## src/rtl/i2s_pkg.sv

```systemverilog
// ---------------------------------------------------------------------------
// i2s_pkg
// Shared types and constants for the I2S receiver and transmitter.
//   i2s_rx_state_t : receive framing states
//   I2S_DATA_W_DEF : default channel word width
//   WAVE_OFFSET    : XOR mask turning a two's-complement byte into offset binary
// ---------------------------------------------------------------------------
`timescale 1ns/1ps
package i2s_pkg;

  typedef enum logic [1:0] {
    WAIT_SYNC = 2'd0,
    DELAY     = 2'd1,
    SHIFT     = 2'd2
  } i2s_rx_state_t;

  localparam int         I2S_DATA_W_DEF = 16;
  localparam logic [7:0] WAVE_OFFSET    = 8'h80;

endpackage

```

## src/rtl/i2s_sync_edge.sv

```systemverilog
// ---------------------------------------------------------------------------
// i2s_sync_edge
// STAGES-deep synchronizer for one asynchronous pin, followed by a delayed
// copy of the last stage and registered single-cycle edge pulses.
// An edge on pin_i shows up on rise_o/fall_o STAGES+1 clk cycles later.
// Ports:
//   clk, rst_n : system clock, async active-low reset
//   pin_i      : asynchronous input pin
//   rise_o     : one-cycle pulse on a synchronized rising edge
//   fall_o     : one-cycle pulse on a synchronized falling edge
// ---------------------------------------------------------------------------
`timescale 1ns/1ps
module i2s_sync_edge #(
  parameter int STAGES = 2
) (
  input  logic clk,
  input  logic rst_n,
  input  logic pin_i,
  output logic rise_o,
  output logic fall_o
);

  logic [STAGES-1:0] sync_q;
  logic              dly_q;

  always_ff @(posedge clk or negedge rst_n) begin
    if (!rst_n) begin
      sync_q <= '0;
      dly_q  <= 1'b0;
      rise_o <= 1'b0;
      fall_o <= 1'b0;
    end else begin
      sync_q <= {sync_q[STAGES-2:0], pin_i};
      dly_q  <= sync_q[STAGES-1];
      rise_o <= sync_q[STAGES-1] & ~dly_q;
      fall_o <= ~sync_q[STAGES-1] & dly_q;
    end
  end

endmodule

```

## src/rtl/i2s_receiver.sv

```systemverilog
// ---------------------------------------------------------------------------
// i2s_receiver
// Oversampling I2S receiver: frames left/right words from ADCDAT, publishes
// each pair with a valid/ready handshake and an offset-binary display byte.
// Optional feature macro: I2S_RX_FRAME_CHECK_EN enables short-channel
// detection on frame_err; without it frame_err is tied to 0.
// Ports:
//   clk, rst_n          : 50 MHz system clock, async active-low reset
//   bclk_in, lrck_in    : I2S bit clock / word clock (async to clk)
//   dat_in              : serial data, sampled on rising bclk
//   sample_l, sample_r  : last completed left/right words
//   wave_out            : sample_l MSB byte in offset binary
//   sample_valid        : pair held on outputs
//   sample_ready        : consumer accepts pair
//   overrun             : sticky, a pair was overwritten before acceptance
//   frame_err           : published pair had a short channel
//
// state     | meaning
// ----------+------------------------------------------------------------
// WAIT_SYNC | after reset, ignore everything until first lrck falling edge
// DELAY     | skip the one-bit I2S slot after an lrck edge
// SHIFT     | shift data bits until the next lrck edge closes the channel
// ---------------------------------------------------------------------------
`timescale 1ns/1ps
module i2s_receiver
  import i2s_pkg::*;
#(
  parameter int DATA_W      = I2S_DATA_W_DEF,
  parameter int SYNC_STAGES = 2
) (
  input  logic              clk,
  input  logic              rst_n,
  input  logic              bclk_in,
  input  logic              lrck_in,
  input  logic              dat_in,
  output logic [DATA_W-1:0] sample_l,
  output logic [DATA_W-1:0] sample_r,
  output logic [7:0]        wave_out,
  output logic              sample_valid,
  input  logic              sample_ready,
  output logic              overrun,
  output logic              frame_err
);

  localparam int              CNT_W    = $clog2(DATA_W + 1);
  localparam logic [CNT_W-1:0] DATA_W_C = CNT_W'(DATA_W);

  logic bclk_rise;
  logic unused_bclk_fall;
  logic lrck_rise;
  logic lrck_fall;
  logic lrck_edge;

  i2s_sync_edge #(.STAGES(SYNC_STAGES)) u_bclk_edge (
    .clk    (clk),
    .rst_n  (rst_n),
    .pin_i  (bclk_in),
    .rise_o (bclk_rise),
    .fall_o (unused_bclk_fall)
  );

  i2s_sync_edge #(.STAGES(SYNC_STAGES)) u_lrck_edge (
    .clk    (clk),
    .rst_n  (rst_n),
    .pin_i  (lrck_in),
    .rise_o (lrck_rise),
    .fall_o (lrck_fall)
  );

  assign lrck_edge = lrck_rise | lrck_fall;

  // Data gets the plain synchronizer; the one-cycle lag of the registered
  // bclk pulse is harmless since dat is stable for a full bclk period.
  logic [SYNC_STAGES-1:0] dat_sync_q;
  logic                   dat_s;

  always_ff @(posedge clk or negedge rst_n) begin
    if (!rst_n) dat_sync_q <= '0;
    else        dat_sync_q <= {dat_sync_q[SYNC_STAGES-2:0], dat_in};
  end

  assign dat_s = dat_sync_q[SYNC_STAGES-1];

  i2s_rx_state_t     state_q;
  logic [CNT_W-1:0]  bit_cnt_q;
  logic [DATA_W-1:0] shreg_q;
  logic [DATA_W-1:0] left_q;
  logic [DATA_W-1:0] sample_l_q;
  logic [DATA_W-1:0] sample_r_q;
  logic [7:0]        wave_q;
  logic              valid_q;
  logic              overrun_q;
  logic [DATA_W-1:0] aligned_d;

  // A short word is moved up so its first bit lands in the MSB.
  assign aligned_d = shreg_q << (DATA_W_C - bit_cnt_q);

`ifdef I2S_RX_FRAME_CHECK_EN
  logic left_short_q;
  logic frame_err_q;
  logic chan_short_d;

  assign chan_short_d = (bit_cnt_q < DATA_W_C);
`endif

  always_ff @(posedge clk or negedge rst_n) begin
    if (!rst_n) begin
      state_q    <= WAIT_SYNC;
      bit_cnt_q  <= '0;
      shreg_q    <= '0;
      left_q     <= '0;
      sample_l_q <= '0;
      sample_r_q <= '0;
      wave_q     <= WAVE_OFFSET;
      valid_q    <= 1'b0;
      overrun_q  <= 1'b0;
`ifdef I2S_RX_FRAME_CHECK_EN
      left_short_q <= 1'b0;
      frame_err_q  <= 1'b0;
`endif
    end else begin
      // Accept first; a publish later in this block overrides it.
      if (valid_q && sample_ready) valid_q <= 1'b0;

      case (state_q)
        WAIT_SYNC: begin
          if (lrck_fall) begin
            state_q   <= DELAY;
            bit_cnt_q <= '0;
            shreg_q   <= '0;
          end
        end
        DELAY, SHIFT: begin
          if (lrck_edge) begin
            state_q   <= DELAY;
            bit_cnt_q <= '0;
            shreg_q   <= '0;
            if (lrck_rise) begin
              left_q <= aligned_d;
`ifdef I2S_RX_FRAME_CHECK_EN
              left_short_q <= chan_short_d;
`endif
            end else begin
              sample_l_q <= left_q;
              sample_r_q <= aligned_d;
              wave_q     <= left_q[DATA_W-1 -: 8] ^ WAVE_OFFSET;
              valid_q    <= 1'b1;
              if (valid_q && !sample_ready) overrun_q <= 1'b1;
`ifdef I2S_RX_FRAME_CHECK_EN
              frame_err_q <= left_short_q | chan_short_d;
`endif
            end
          end else if (bclk_rise) begin
            if (state_q == DELAY) begin
              state_q <= SHIFT;
            end else if (bit_cnt_q < DATA_W_C) begin
              shreg_q   <= {shreg_q[DATA_W-2:0], dat_s};
              bit_cnt_q <= bit_cnt_q + 1'b1;
            end
          end
        end
        default: state_q <= WAIT_SYNC;
      endcase
    end
  end

  assign sample_l     = sample_l_q;
  assign sample_r     = sample_r_q;
  assign wave_out     = wave_q;
  assign sample_valid = valid_q;
  assign overrun      = overrun_q;

`ifdef I2S_RX_FRAME_CHECK_EN
  assign frame_err = frame_err_q;
`else
  assign frame_err = 1'b0;
`endif

endmodule

```

## config.mk

```make
export PLATFORM = asap7
export DESIGN_NAME = i2s_receiver
export DESIGN_NICKNAME = d
export VERILOG_FILES = /design/src/rtl/i2s_pkg.sv /design/src/rtl/i2s_sync_edge.sv /design/src/rtl/i2s_receiver.sv
export SDC_FILE = /design/constraint.sdc
export NUM_CORES = 1
export LEC_CHECK = 0
export ABC_AREA = 1
export BUFFER_PORTS_ARGS = -buffer_cell BUFx4_ASAP7_75t_R
export CORE_MARGIN = 0.5
export CORE_UTILIZATION = 65
export CORNER = TC
export DETAILED_ROUTE_END_ITERATION = 8
export PLACE_DENSITY = 0.87
export SYNTH_ARGS = -nofsm -noshare
export SYNTH_HDL_FRONTEND = slang
export SYNTH_HIERARCHICAL = 1
export SYNTH_MINIMUM_KEEP_SIZE = 0
export SYNTH_SLANG_ARGS = --single-unit
```

## constraint.sdc

```tcl
# times in ps, capacitances in fF
create_clock -name clk -period 482 [get_ports clk]
set_input_delay 72.3 -clock clk [delete_from_list [all_inputs] [get_ports clk]]
set_output_delay 72.3 -clock clk [all_outputs]
set_load 5 [all_outputs]
```

==> results of run 1 <==
-- flip-flops by register name (all words and copies together) (netlist names), 2 cells and up --
signal	count
sample_r	16
u_bclk_edge/sync_q	2
sample_l	16
dat_sync_q	2
state_q	2
u_lrck_edge/sync_q	2
shreg_q	16
left_q	16
bit_cnt_q	5
-- area by class of cell --
class	instances	share of cell area
clock buffer	13	0.01609
clock inverter	2	0.001923
inverter	93	0.05158
multi-input combinational	337	0.4034
sequential	85	0.3864
tap	78	0.02728
tie	86	0.04511
timing repair buffer	57	0.06819
-- final timing paths --
path / startpoint / end / slack [ps] / cells past startpoint
min: rst_n / sample_l[11] / 21 / 1
max: u_lrck_edge/rise_o / shreg_q[10] / 124 / 11
min in group clk: lrck_in / u_lrck_edge/sync_q[0] / 23 / 2
max reg2reg: u_lrck_edge/rise_o / shreg_q[10] / 124 / 11
min reg2reg: dat_sync_q[0] / dat_sync_q[1] / 39 / 1
max in group asynchronous: rst_n / bit_cnt_q[2] / 379 / 1
-- report_power, final --
| group | internal [W] | switching, W | total, W | leakage [nW] |
|---|---|---|---|---|
| clock network | 0.0000486 | 0.0000675 | 0.000116 | 1.78 |
| registers | 0.000264 | 0.0000328 | 0.000297 | 13.7 |
| logic | 0.000203 | 0.000398 | 0.000602 | 40.5 |
| total | 0.000516 | 0.000499 | 0.00101 | 56.1 |
-- repair_timing --
item	CTS	global route
hold buffers	0	3
hold endpoints to repair	0	3
setup endpoints to repair	0	0
-- through the flow --
step           total power [W]    util  cells  hold slack [ps]  cell area [sq um]
5_1_grt               0.001055  0.7482    751            15.55              83.38
6_report              0.001015  0.7482    751            21.34              83.38
3_3_place_gp         0.0008950  0.7327    733            46.82              81.66
4_1_cts               0.001017  0.7462    748            4.090              83.16
3_5_place_dp         0.0009054  0.7327    733            47.00              81.66
2_1_floorplan        0.0008188       -    633            45.63              77.20
-- worst max-delay path, stage by stage, from the launching register on --
cell	delay [ps]
DFFASRHQNx1	62
INVx1	23
INVx1	25
NAND2x1	24
NOR2x1	15
BUFx3	35
INVx1	33
OAI21x1	22
NOR2x1	13
BUFx3	47
NAND2x1	19
NAND2x1	14
-- layer usage --
| layer | global-route usage | wire, microns | up-vias |
|---|---|---|---|
| M1 | - | - | 1831 |
| M2 | 0.2533 | 399 | 2580 |
| M3 | 0.2312 | 611 | 251 |
| M4 | 0.02604 | 100 | 36 |
| M5 | 0.02507 | 23 | 0 |
| M6 | 0 | 0 | 0 |
| M7 | 0 | 0 | - |
==> run_results.csv, run 1 <==
group,metric,value,unit
clock_network,max-clock-path-buffers,2,
worst_setup_path,required,529,ps
final_layout,n_antenna_cell,0,
grt,grt_pass1_vias,4310,
routing,route.detailed.drc,0,
final_layout,fin_nets,675,
worst_setup_path,critical_path_class,"reg2reg",
power,p_leak,56.06,nW
final_layout,drive_gt1_frac,0.1813,
sta,hold_viol_final,0,
worst_hold_path,hp-class,"in2async",
clock_network,cts_buffers,9,
clock_network,htreeDepth,3,
clock_network,cts_resized,0,
clock_network,cts_tree,"done",
grt,grt_max_degree,86,
sta,slew-limit-headroom,0.2161,
final_layout,multi_input_area,33.64,sq um
floorplanning,die_w,11.64,microns
floorplanning,core-area,111.5,sq um
sta,worst_pin_slew,250.9,ps
synth,syn_inst,551,
job,max-cap-violations,0,
sta,period_minus_slack,358.3,ps
synth,synth_area,73.61,sq um
worst_setup_path,worstPathArrival,405,ps
routing,vias,4698,
routing,drt_iter0_drc,143,
grt,grt_pass1_wl,1934,microns
clock_network,path_clk_slew,40,ps
worst_setup_path,crit_fanout,22,
final_layout,seq_area,32.22,sq um
placement,place_ws,136.3,ps
grt,grt.overflow.total,0,
worst_setup_path,start_kind,"flop",
floorplanning,die_height,11.64,microns
sta,setup_tns,0,ps
sta,period_share,0.7434,
synth,synth.avg_cell_area,0.1336,sq um
sta,max_freq,2791,MHz
routing,dr.pass1.iters,4,
floorplanning,fp-row-count,39,
floorplanning,start_util,0.6605,
placement,hpwl,852.5,microns
power,p_per_area,12170,nW/um^2
placement,place_congestion,0.5668,
clock_network,clk_latency,66,ps
placement,portBuffers,47,
power,peakVddDrop,7998,uV
sta,drv_slew,0,
synth,yosys_warnings,34,
routing,viasPerCell,6.256,
worst_setup_path,end_kind,"flop",
outcome,status,"finished, final reports clean",
sta,skew,7.050,ps
final_layout,fillers,551,
clock_network,postCtsSetupRepairBufs,0,
sta,rsz0062_at_grt,"no",
clock_network,root_buffer,"BUFx2",
final_layout,syn2layout_area_growth,13.27,%
clock_network,cts.sinks,85,
floorplanning,io_pins,49,
sta,setup_ws,123.7,ps
sta,setup_viol,0,
grt,gr-usage-all-layers,0.1092,
routing,routedWlPerCell,1.511,microns
routing,antenna_left,0,
final_layout,final_cell_mix,"DFFASRHQNx1 (85), TIEHIx1 (85), INVx1 (84)",
routing,routed_wl,1135,microns
floorplanning,dieArea,135.5,sq um
(Power assumes the default switching activity.)
==> run 2: changes to the inputs <==
Settings changed: ABC_AREA 1 to 0, CORE_UTILIZATION 65 to 60, PLACE_DENSITY 0.87 to 0.82.
Clock period 482 ps to 350 ps, I/O delays scaled along.
==> run 2 against run 1 <==
Count of clock-buffer cells in the layout shrank 1. Die area is 0.14% higher. Worst setup slack worse by 81 ps. Clock skew decreased by 0.23 ps. First-iteration DRC count up 24%. Critical path depth down 5. Clock power grew 26%. Maximum frequency is 16% higher. Flip-flop and latch count unchanged. Synthesized area down 7.5%. Total power decreased by 18%. Final area decreased by 6.2%.
==> run_results.csv, run 2 <==
group,metric,value,unit
floorplanning,die_w,11.65,microns
worst_setup_path,crit_chain,"BUFx3, OR2x2, OA211x2, OR3x1, AOI21x1, OA31x2",
worst_setup_path,required,400,ps
final_layout,instances_no_fill,663,
worst_setup_path,rr_startpoint,"bit_cnt_q[1]",
worst_setup_path,crit_slowest_cell,"DFFASRHQNx1",
clock_network,postCtsSetupRepairBufs,0,
clock_network,cts_tree,"done",
floorplanning,io_pins,49,
final_layout,fin_nets,587,
synth,synth.avg_cell_area,0.1499,sq um
placement,hpwl,841.5,microns
grt,grt.overflow.total,0,
worst_setup_path,start_kind,"flop",
sta,period_minus_slack,307.7,ps
floorplanning,fp-row-count,39,
routing,antenna_left,0,
floorplanning,core-area,111.5,sq um
worst_hold_path,hold_path.startpoint,"sample_ready",
worst_setup_path,crit_start,"bit_cnt_q[1]",
grt,gr-usage-all-layers,0.1062,
routing,routedWlPerCell,1.703,microns
floorplanning,start_util,0.6107,
power,p_leak,57.81,nW
power,p_per_area,10630,nW/um^2
synth,yosys_warnings,34,
worst_setup_path,worstPathArrival,357,ps
routing,vias,4519,
synth,syn_inst,454,
worst_setup_path,end_kind,"flop",
sta,period_share,0.8792,
final_layout,final_cell_mix,"DFFASRHQNx1 (85), TIEHIx1 (85), INVx1 (52)",
final_layout,drive_gt1_frac,0.3521,
final_layout,syn2layout_area_growth,14.98,%
sta,setup_ws,42.28,ps
clock_network,clk_latency,67,ps
worst_setup_path,critical_path_class,"reg2reg",
sta,hold_viol_final,0,
floorplanning,die_height,11.65,microns
worst_hold_path,hp-class,"in2reg",
sta,setup_viol,0,
worst_setup_path,crit_buf_inv,1,
floorplanning,dieArea,135.7,sq um
placement,dpl.cell_count,641,
clock_network,path_clk_slew,41,ps
routing,routed_wl,1129,microns
final_layout,n_antenna_cell,0,
placement,place_congestion,0.5801,
routing,viasPerCell,6.816,
routing,route.detailed.drc,0,
final_layout,fillers,572,
power,peakVddDrop,7047,uV
routing,dr.pass1.iters,4,
sta,skew,6.817,ps
clock_network,cts_buffers,9,
sta,setup_tns,0,ps
synth,synth_area,68.06,sq um
clock_network,root_buffer,"BUFx2",
job,max-cap-violations,0,
worst_setup_path,cp_top_family,"flip-flops",
clock_network,cts.sinks,85,
sta,drv_slew,0,
clock_network,max-clock-path-buffers,2,
grt,grt_pass1_wl,1890,microns
outcome,status,"finished, final reports clean",
final_layout,design_area,78.25,sq um
sta,slew-limit-headroom,0.5896,
placement,portBuffers,47,
sta,worst_pin_slew,131.3,ps
routing,drt_iter0_drc,178,
sta,rsz0062_at_grt,"no",
worst_setup_path,slowest_delay,90,ps
worst_setup_path,crit_fanout,18,
placement,dpl-instance-area,76.41,sq um
sta,hold_slack,11.78,ps
placement,place_ws,49.74,ps
clock_network,htreeDepth,3,
grt,grt_max_degree,48,
sta,max_freq,3250,MHz
grt,grt_pass1_vias,4039,
[run 2: layer usage]
metal  track usage  vias up  wire length (microns)
M1               -     1680                      -
M2          0.2402     2518                    399
M3          0.2269      285                    606
M4         0.01953       36                     95
M5         0.03424        0                     28
M6               0        0                      0
M7               0        -                      0
[run 2: final timing paths]
check / slack (ps) / depth (start not counted) / to
max in group asynchronous: 237 / 3 / shreg_q[13]
worst min register to register: 45 / 1 / u_bclk_edge/sync_q[1]
worst max-delay path: 42 / 6 / sample_r[12]
worst min-delay path: 12 / 3 / overrun
min in group asynchronous: 12 / 2 / left_q[2]
worst max register to register: 42 / 6 / sample_r[12]
[run 2: area by class of cell]
cell class,count,area (sq um),area share
Clock buffer,12,1.079,0.01379
Clock inverter,3,0.2479,0.003168
Inverter,58,2.697,0.03447
Multi-Input combinational cell,272,29.23,0.3736
Sequential cell,85,32.22,0.4118
Tap cell,78,2.274,0.02907
Tie cell,86,3.762,0.04807
Timing Repair Buffer,69,6.736,0.08608
[run 2: per-stage QoR]
step | power, W | utilization
6_report | 0.0008319 | 0.7021
5_1_grt | 0.0008604 | 0.7021
4_1_cts | 0.0008376 | 0.7021
3_5_place_dp | 0.0006953 | 0.6856
3_3_place_gp | 0.0006902 | 0.6856
2_1_floorplan | 0.0005961 | -
[run 2: power breakdown]
group          total [W]  internal (W)  leakage, nW  switching [W]
sequential      0.000324      0.000296         13.8      0.0000280
clock           0.000146     0.0000519         1.44      0.0000939
combinational   0.000362      0.000160         42.6       0.000202
total           0.000832      0.000508         57.8       0.000324
[run 2: worst register-to-register path, stage delays in order, from the launching register on]
cell         delay (ps)
DFFASRHQNx1          90
BUFx3                45
OR2x2                34
OA211x2              39
OR3x1                32
AOI21x1              19
OA31x2               31
[run 2: timing repair]
item                                   in CTS  in global routing
gates resized for setup                     0                  0
endpoints found under the hold margin      10                  0
hold buffers                                7                  0
==> run 3: changes to the inputs <==
Settings changed: BUFFER_PORTS_ARGS -buffer_cell BUFx4_ASAP7_75t_R to not set, CORE_ASPECT_RATIO set to 0.5, CORE_UTILIZATION 60 to 63, DONT_BUFFER_PORTS set to 1, PLACE_DENSITY 0.82 to 0.81.
==> run 3 against run 2 <==
Worst setup slack got worse by 6.4 ps. Maximum frequency shrank 2.0%. Via count decreased by 3.7%. Non-clock buffer count shrank 46. Critical path type unchanged. Largest cell class unchanged.
==> run_results.csv, run 3 (synthesis results as in run 2) <==
group,metric,value,unit
power,p_per_area,10470,nW/um^2
clock_network,root_buffer,"BUFx4",
clock_network,clk_latency,64,ps
routing,drt_iter0_drc,165,
worst_setup_path,required,397,ps
sta,drv_slew,0,
routing,vias,4353,
routing,routed_wl,1077,microns
worst_setup_path,rr_startpoint,"state_q[0]",
final_layout,final_cell_mix,"DFFASRHQNx1 (85), TIEHIx1 (85), INVx1 (52)",
power,p_total,0.0007659,W
worst_setup_path,critPathCapture,"wave_out[7]",
placement,portBuffers,0,
floorplanning,dieArea,131.1,sq um
worst_setup_path,crit_start,"state_q[0]",
grt,grt_max_degree,86,
grt,grt_pass1_vias,3664,
routing,route.detailed.drc,0,
clock_network,cts_buffers,9,
floorplanning,start_util,0.6380,
sta,worst_pin_slew,178.3,ps
final_layout,n_antenna_cell,0,
sta,max_freq,3184,MHz
grt,gr-usage-all-layers,0.1072,
placement,hpwl,781.3,microns
outcome,status,"finished, final reports clean",
floorplanning,die_height,8.350,microns
placement,dpl-instance-area,70.51,sq um
clock_network,max-clock-path-buffers,2,
worst_setup_path,worstPathArrival,361,ps
placement,place_congestion,0.5605,
floorplanning,core-area,106.7,sq um
sta,hold_slack,3.021,ps
sta,period_share,0.8974,
grt,grt.overflow.total,0,
worst_setup_path,rr_worst_depth,5,
floorplanning,io_pins,49,
clock_network,cts_tree,"done",
worst_hold_path,hp-class,"in2async",
routing,antenna_left,0,
job,max-cap-violations,0,
sta,hold_viol_final,0,
worst_setup_path,end_kind,"flop",
final_layout,design_area,73.18,sq um
sta,rsz0062_at_grt,"no",
clock_network,path_clk_slew,28,ps
final_layout,drive_gt1_frac,0.2981,
worst_setup_path,crit_fanout,45,
sta,period_minus_slack,314.1,ps
worst_setup_path,r2r_end,"wave_out[7]",
power,p_leak,51.65,nW
routing,dr.pass1.iters,4,
power,peakVddDrop,4674,uV
grt,grt_pass1_wl,1765,microns
worst_setup_path,start_kind,"flop",
sta,setup_tns,0,ps
final_layout,syn2layout_area_growth,7.520,%
routing,viasPerCell,7.328,
worst_setup_path,rrSetupSlack,36,ps
floorplanning,fp-row-count,27,
sta,skew,4.278,ps
final_layout,final_core_util,0.6859,
sta,setup_viol,0,
final_layout,fin_nets,541,
sta,slew-limit-headroom,0.4428,
routing,routedWlPerCell,1.813,microns
clock_network,htreeDepth,3,
worst_setup_path,critical_path_class,"reg2reg",
floorplanning,die_w,15.70,microns
clock_network,cts.sinks,85,
run 3: cell types whose count changed in the layout (fill, tap and decap cells not counted):
| cell | previous run | this run |
|---|---|---|
| BUFx4 | 47 | 9 |
| BUFx2 | 17 | 12 |
| INVx5 | 1 | 0 |
| BUFx3 | 13 | 10 |
| INVx6 | 0 | 1 |
| INVx3 | 3 | 1 |
| BUFx6f | 2 | 1 |
| INVx8 | 0 | 1 |
| INVx4 | 2 | 5 |
run 3: critical path, cell delays in order (launching register included):
cell and delay [ps]:
DFFASRHQNx1 89, XOR2x1 44, AND3x2 48, BUFx6f 42, AND2x2 38, AO21x1 17
run 3: per-layer routing:
metal	up-vias	GRT usage	routed length [microns]
M6	0	0	0
M4	35	0.03433	134
M3	300	0.2030	522
M1	1593	-	-
M2	2425	0.2705	400
M5	0	0.01929	19
M7	-	0	0
run 3: worst min path at each step:
| stage | endpoint | depth (start not counted) | startpoint | slack, ps |
|---|---|---|---|---|
| floorplan | wave_out[7] | 0 | rst_n | 26 |
| global placement | sample_valid | 0 | rst_n | 32 |
| detailed placement | sample_r[7] | 0 | rst_n | 32 |
| CTS | overrun | 3 | sample_ready | 11 |
| global route | overrun | 2 | rst_n | 0.5 |
| finish | sample_l[10] | 2 | rst_n | 3 |
run 3: metrics by stage:
stage | setup WS (ps) | instances
finish | 35.90 | 594
global route | 28.54 | 594
CTS | 41.15 | 594
detailed placement | 47.58 | 566
global placement | 51.78 | 566
floorplan | 80.03 | 536
run 3: layout make-up:
cell class,count,area (sq um)
timing repair buffer,23,1.997
clock buffer,11,1.166
tie,86,3.762
sequential,85,32.22
multi-input combinational,272,29.23
fill,535,33.50
clock inverter,5,0.5249
tap,54,1.575
inverter,58,2.697
run 3: timing repair:
action | in CTS | in global routing
hold buffers | 12 | 0
setup buffers | 0 | 0
setup endpoints to repair | 0 | 0
endpoints found under the hold margin | 90 | 0
run 3: power by group:
part	internal (W)	leakage [nW]	switching [W]
logic	0.0000809	35.9	0.000187
clock network	0.0000675	2.05	0.000104
registers	0.000298	13.8	0.0000295
total	0.000446	51.7	0.000320
